===== config.mk =====
export PLATFORM = ihp-sg13g2
export DESIGN_NAME = signext_pipe
export DESIGN_NICKNAME = d
export VERILOG_FILES = /design/src/rtl/signext_pipe.sv
export SDC_FILE = /design/constraint.sdc
export NUM_CORES = 1
export LEC_CHECK = 0
export BUFFER_PORTS_ARGS = -buffer_cell sg13g2_buf_2
export CORE_ASPECT_RATIO = 1.75
export CORE_UTILIZATION = 56
export DETAILED_ROUTE_END_ITERATION = 8
export GPL_ROUTABILITY_DRIVEN = 0
export PLACE_DENSITY = 0.83
export SKIP_LAST_GASP = 1
export SLEW_MARGIN = 10
export SYNTH_ARGS = -nofsm -noshare
export SYNTH_HDL_FRONTEND = slang
export SYNTH_SLANG_ARGS = --single-unit

===== constraint.sdc =====
create_clock -name clk -period 1.4 [get_ports clk]
set_clock_uncertainty 0.05 [all_clocks]
set_input_delay 0.21 -clock clk [delete_from_list [all_inputs] [get_ports clk]]
set_output_delay 0.21 -clock clk [all_outputs]
set_load 0.01 [all_outputs]

===== src/rtl/signext_pipe.sv =====
// signext_pipe: LEGv8 immediate decode/extend with a DEPTH-entry result FIFO.
// Decodes the instruction format from opcode bits and extracts the immediate.
// The immediate is sign- or zero-extended to N bits. CB/B offsets are
// optionally pre-shifted by 2. Results are queued with valid/ready on both
// sides, and accepted unrecognised encodings are counted.
// Ports:
//   clk, reset (async, active-low)
//   in_valid/in_ready/instr        : upstream handshake and instruction word
//   out_valid/out_ready            : downstream handshake
//   out_imm/out_fmt/out_bad        : head-of-queue result, zero when empty
//   bad_cnt                        : saturating count of accepted bad words
module signext_pipe #(
  parameter int unsigned N        = 64,
  parameter int unsigned DEPTH    = 2,
  parameter bit          SHIFT_BR = 1'b0,
  parameter int unsigned CNT_W    = 8
) (
  input  logic             clk,
  input  logic             reset,
  input  logic             in_valid,
  output logic             in_ready,
  input  logic [31:0]      instr,
  output logic             out_valid,
  input  logic             out_ready,
  output logic [N-1:0]     out_imm,
  output logic [2:0]       out_fmt,
  output logic             out_bad,
  output logic [CNT_W-1:0] bad_cnt
);

  localparam int unsigned PW = (DEPTH > 1) ? $clog2(DEPTH) : 1;
  localparam int unsigned CW = $clog2(DEPTH + 1);

  localparam logic [2:0] FMT_R  = 3'd0;
  localparam logic [2:0] FMT_D  = 3'd1;
  localparam logic [2:0] FMT_CB = 3'd2;
  localparam logic [2:0] FMT_B  = 3'd3;
  localparam logic [2:0] FMT_I  = 3'd4;

  logic [N-1:0]  mem_imm [DEPTH];
  logic [2:0]    mem_fmt [DEPTH];
  logic          mem_bad [DEPTH];

  logic [PW-1:0] wr_ptr, rd_ptr, wr_ptr_n, rd_ptr_n;
  logic [CW-1:0] count, count_n;

  logic [N-1:0]  dec_imm;
  logic [2:0]    dec_fmt;
  logic          dec_bad;

  logic          push, pop;
  logic [N-1:0]  head_imm;
  logic [2:0]    head_fmt;
  logic          head_bad;

  // Format decode and immediate extension; first match wins.
  always_comb begin
    dec_imm = '0;
    dec_fmt = FMT_R;
    dec_bad = 1'b0;
    if (instr[31:21] == 11'b111_1100_0010 || instr[31:21] == 11'b111_1100_0000) begin
      dec_imm = {{(N-9){instr[20]}}, instr[20:12]};
      dec_fmt = FMT_D;
    end else if (instr[31:24] == 8'b1011_0100) begin
      dec_imm = {{(N-19){instr[23]}}, instr[23:5]};
      if (SHIFT_BR) dec_imm = dec_imm << 2;
      dec_fmt = FMT_CB;
    end else if (instr[31:26] == 6'b000101) begin
      dec_imm = {{(N-26){instr[25]}}, instr[25:0]};
      if (SHIFT_BR) dec_imm = dec_imm << 2;
      dec_fmt = FMT_B;
    end else if (instr[31:22] == 10'b10_0100_0100 || instr[31:22] == 10'b11_0100_0100) begin
      dec_imm = {{(N-12){1'b0}}, instr[21:10]};
      dec_fmt = FMT_I;
    end else if (instr[31:21] == 11'b100_0101_1000 || instr[31:21] == 11'b110_0101_1000 ||
                 instr[31:21] == 11'b100_0101_0000 || instr[31:21] == 11'b101_0101_0000) begin
      dec_fmt = FMT_R;
    end else begin
      dec_bad = 1'b1;
    end
  end

  assign push = in_valid & in_ready;
  assign pop  = out_valid & out_ready;

  // Next pointer/occupancy state and the entry that will sit at the head.
  // The head bypasses the array when this cycle's push lands on it.
  always_comb begin
    wr_ptr_n = push ? PW'(wr_ptr + PW'(1)) : wr_ptr;
    rd_ptr_n = pop  ? PW'(rd_ptr + PW'(1)) : rd_ptr;
    count_n  = count;
    case ({push, pop})
      2'b10:   count_n = CW'(count + CW'(1));
      2'b01:   count_n = CW'(count - CW'(1));
      default: count_n = count;
    endcase
    if (push && (wr_ptr == rd_ptr_n)) begin
      head_imm = dec_imm;
      head_fmt = dec_fmt;
      head_bad = dec_bad;
    end else begin
      head_imm = mem_imm[rd_ptr_n];
      head_fmt = mem_fmt[rd_ptr_n];
      head_bad = mem_bad[rd_ptr_n];
    end
  end

  // Storage array; contents are don't-care until pointed at, so no reset.
  always_ff @(posedge clk) begin
    if (push) begin
      mem_imm[wr_ptr] <= dec_imm;
      mem_fmt[wr_ptr] <= dec_fmt;
      mem_bad[wr_ptr] <= dec_bad;
    end
  end

  // Control state and registered outputs.
  always_ff @(posedge clk or negedge reset) begin
    if (!reset) begin
      wr_ptr    <= '0;
      rd_ptr    <= '0;
      count     <= '0;
      in_ready  <= 1'b0;
      out_valid <= 1'b0;
      out_imm   <= '0;
      out_fmt   <= '0;
      out_bad   <= 1'b0;
      bad_cnt   <= '0;
    end else begin
      wr_ptr    <= wr_ptr_n;
      rd_ptr    <= rd_ptr_n;
      count     <= count_n;
      in_ready  <= (count_n < CW'(DEPTH));
      out_valid <= (count_n != '0);
      out_imm   <= (count_n != '0) ? head_imm : '0;
      out_fmt   <= (count_n != '0) ? head_fmt : '0;
      out_bad   <= (count_n != '0) ? head_bad : 1'b0;
      if (push && dec_bad && (bad_cnt != '1)) bad_cnt <= CNT_W'(bad_cnt + CNT_W'(1));
    end
  end

endmodule


==> summary.md <==
| Metric | Value |
|---|---|
| Outcome | complete, but fails checks |
| Failing checks | max-fanout violations |
| Number of global-route vias before repair | 4,754 |
| Post-Layout Cell Count | 781 |
| Clock buffer depth | 2 |
| Critical path data arrival time | 1390 ps |
| PD cells | 923 mW/mm² |
| Total grt overflow | 0 |
| Commonest cells post-synth | dfrbpq_1, a221oi_1, o21ai_1 |
| DR DRC count | 0 |
| # setup viols final | 0 |
| Post-synthesis xor/xnor area fraction | 0.0167 |
| Max Slew Vio Count | 0 |
| Power, Total | 11.2 mW |
| Slew headroom | 0.850 |
| All-Layer GR Usage | 0.111 |
| Buf/Inv on CP | 3 |
| N_taps | 0 |
| Required time worst endpoint | 1470 ps |
| Clock sink count | 104 |
| Least-Margin Pin Slew | 375 ps |
| Io pins | 114 |
| Yosys warns | 1 |
| CTS tree | done |
| Root Buffer | buf_8 |
| Hold_ws | 114 ps |
| Static Leak | 383 nW |
| Tmin final | 1310 ps |
| Register area share after synthesis | 0.532 |
| DPL Wire Length | 17,700 µm |
| Ys flop type | dfrbpq_1 |
| CP max stage cell | a221oi_1 |
| Worst vdd ir | 7.89 mV |
| Hold_buf cts | 0 |
| H-tree levels | 4 |
| Routed vias/inst | 6.62 |
| CP cell instances | nand2_2 -> xor2_1 -> xor2_1 -> buf_1 -> and2_1 -> buf_8 -> buf_8 -> a221oi_1 |
| Share of cells above drive strength 1 | 0.246 |
| Top post-synthesis cells by area | dfrbpq_1, a221oi_1, o21ai_1 |
| Die area | 0.0279 mm² |
| Final Hold Fails | 0 |
| CORE AREA | 0.0167 mm² |
| Routed via count | 5,172 |
| Number of antenna violations at the first check in global routing | 0 |
| Pins over their fanout limit | 1 |
| # Max-Cap Violations | 0 |
| Leading area contributor after synthesis | dfrbpq_1 |
| Avg WL per Cell | 28.8 µm |
| Antenna viol nets, final | 0 |
| Final wirelength | 22,500 µm |
| Layout fillers | 692 |
| First-iteration detailed-routing DRC count | 537 |
| Post-synthesis mux area share | 0.00757 |
| Largest net degree at the start of global routing | 40 |
| P&R area growth vs syn | 27.1% |
| TritonCTS buffer count | 17 |
| First-pass GRT wire length | 33,800 µm |
| IO Port Bufs | 113 |
| DRT Pass-1 Iters | 5 |
| Count of cell types in the netlist | 30 |
| Complex-gate fraction of the synthesized area | 0.203 |
| Setup Crit Path Kind | register to register |
| Nets | 811 |
| Post-synthesis simple-gate area fraction | 0.141 |
| Setup TNS | 0 ps |
| Worst skew pair latency | 300 ps |
| Crit. End Element | register |
| Setup ws final | 87.7 ps |
| Worst path max stage delay | 200 ps |
| RSZ-0062 raised after global routing | yes |
| Crit-path max FO | 8 |
| Avg Inst Size Synth | 17.4 µm² |
| Top-count cell post-synth | dfrbpq_1 |
| Max Freq | 762 MHz |
| Die extent in y | 208 µm |
| Place WS | -157 ps |
| Cells after DPL | 746 |
| Final Cycle Share | 0.937 |
| Synth top area share | 0.532 |
| Die width | 134 µm |
| Initial Util | 0.573 |
| Worst Setup Start Kind | register |
| Crit-path leading delay family | XOR/XNOR gates |
| # diodes | 0 |
| FP Rows | 45 |
| HP Class | primary input to async pin |
| Clock Pin Slew Worst Setup and Hold Paths | 30 ps |
| Largest family of logic cells by synthesized area | compound AO/OA/AOI/OAI gates |
| Mapped Cells | 552 |
| Post-Syn Area | 0.00958 mm² |
| FF+latch count, synth | 104 |
[final timing paths]
check,from,slack (ps),to,cells past startpoint
setup reg to reg,out_valid,90,out_imm[6],8
setup / recovery,out_valid,90,out_imm[6],8
min in group clk,instr[14],210,out_imm[2],3
hold / removal,reset,110,out_imm[24],1
hold reg to reg,mem_imm[1][5],230,mem_imm[1][5],2
max in group asynchronous,reset,840,out_imm[2],3
[registers in the layout (all words and copies together), names as in the netlist]
| signal | cells |
|---|---|
| wr_ptr | 1 |
| out_valid | 1 |
| count | 2 |
| rd_ptr | 1 |
| mem_imm | 52 |
| out_bad | 1 |
| out_imm | 26 |
| mem_bad | 2 |
| in_ready | 1 |
| bad_cnt | 8 |
| mem_fmt | 6 |
| out_fmt | 3 |
[routing by layer]
metal / vias up / track usage / wire length, µm
Metal1: 2449 / - / -
Metal4: 0 / 0.0175 / 2690
Metal5: - / 0 / 0
Metal3: 395 / 0.136 / 8190
Metal2: 2328 / 0.315 / 11600
[cells in the final DEF (no fill, tap or decap), types with 6 or more instances in the layout]
master	n
dfrbpq_1	104
tiehi	60
buf_8	9
and2_1	6
nand2_1	69
buf_2	144
nand3_1	9
nor2b_1	32
buf_4	13
nand4_1	17
xnor2_1	7
a221oi_1	85
nor2_1	7
buf_16	16
o21ai_1	74
buf_1	74
inv_1	26
[power by group]
part / switching [mW] / internal [mW] / total, mW
logic: 2.04 / 1.51 / 3.55
clock network: 0.851 / 1.73 / 2.58
registers: 0.209 / 4.91 / 5.12
total: 3.10 / 8.15 / 11.2
[metrics by stage]
stage / area [µm²] / util
after floorplan: 10000 / -
after global placement: 11300 / 0.674
after detailed placement: 11300 / 0.674
after CTS: 12100 / 0.723
after global routing: 12200 / 0.728
final: 12200 / 0.728
[cell families after synthesis]
family	count (synthesis)
simple gates	157
xor+xnor	11
buf+inv	112
compound gates	163
other cells	1
flops	104
mux	4
[final cells by class]
class	instances	area, µm²	area share
Clock buffer	17	749	0.0615
Tie cell	60	435	0.0357
Sequential cell	104	5090	0.418
Multi-Input combinational cell	335	3540	0.291
Inverter	18	98.0	0.00804
Timing Repair Buffer	239	2220	0.182
Clock inverter	8	43.5	0.00357
[timing repair]
action	4_1_cts	5_1_grt
hold endpoints to repair	0	0
resized for setup	1	8
setup buffers	3	1
setup endpoints to repair	1	32
cloned	0	0
Note: power is estimated with default switching activity, not from simulation.
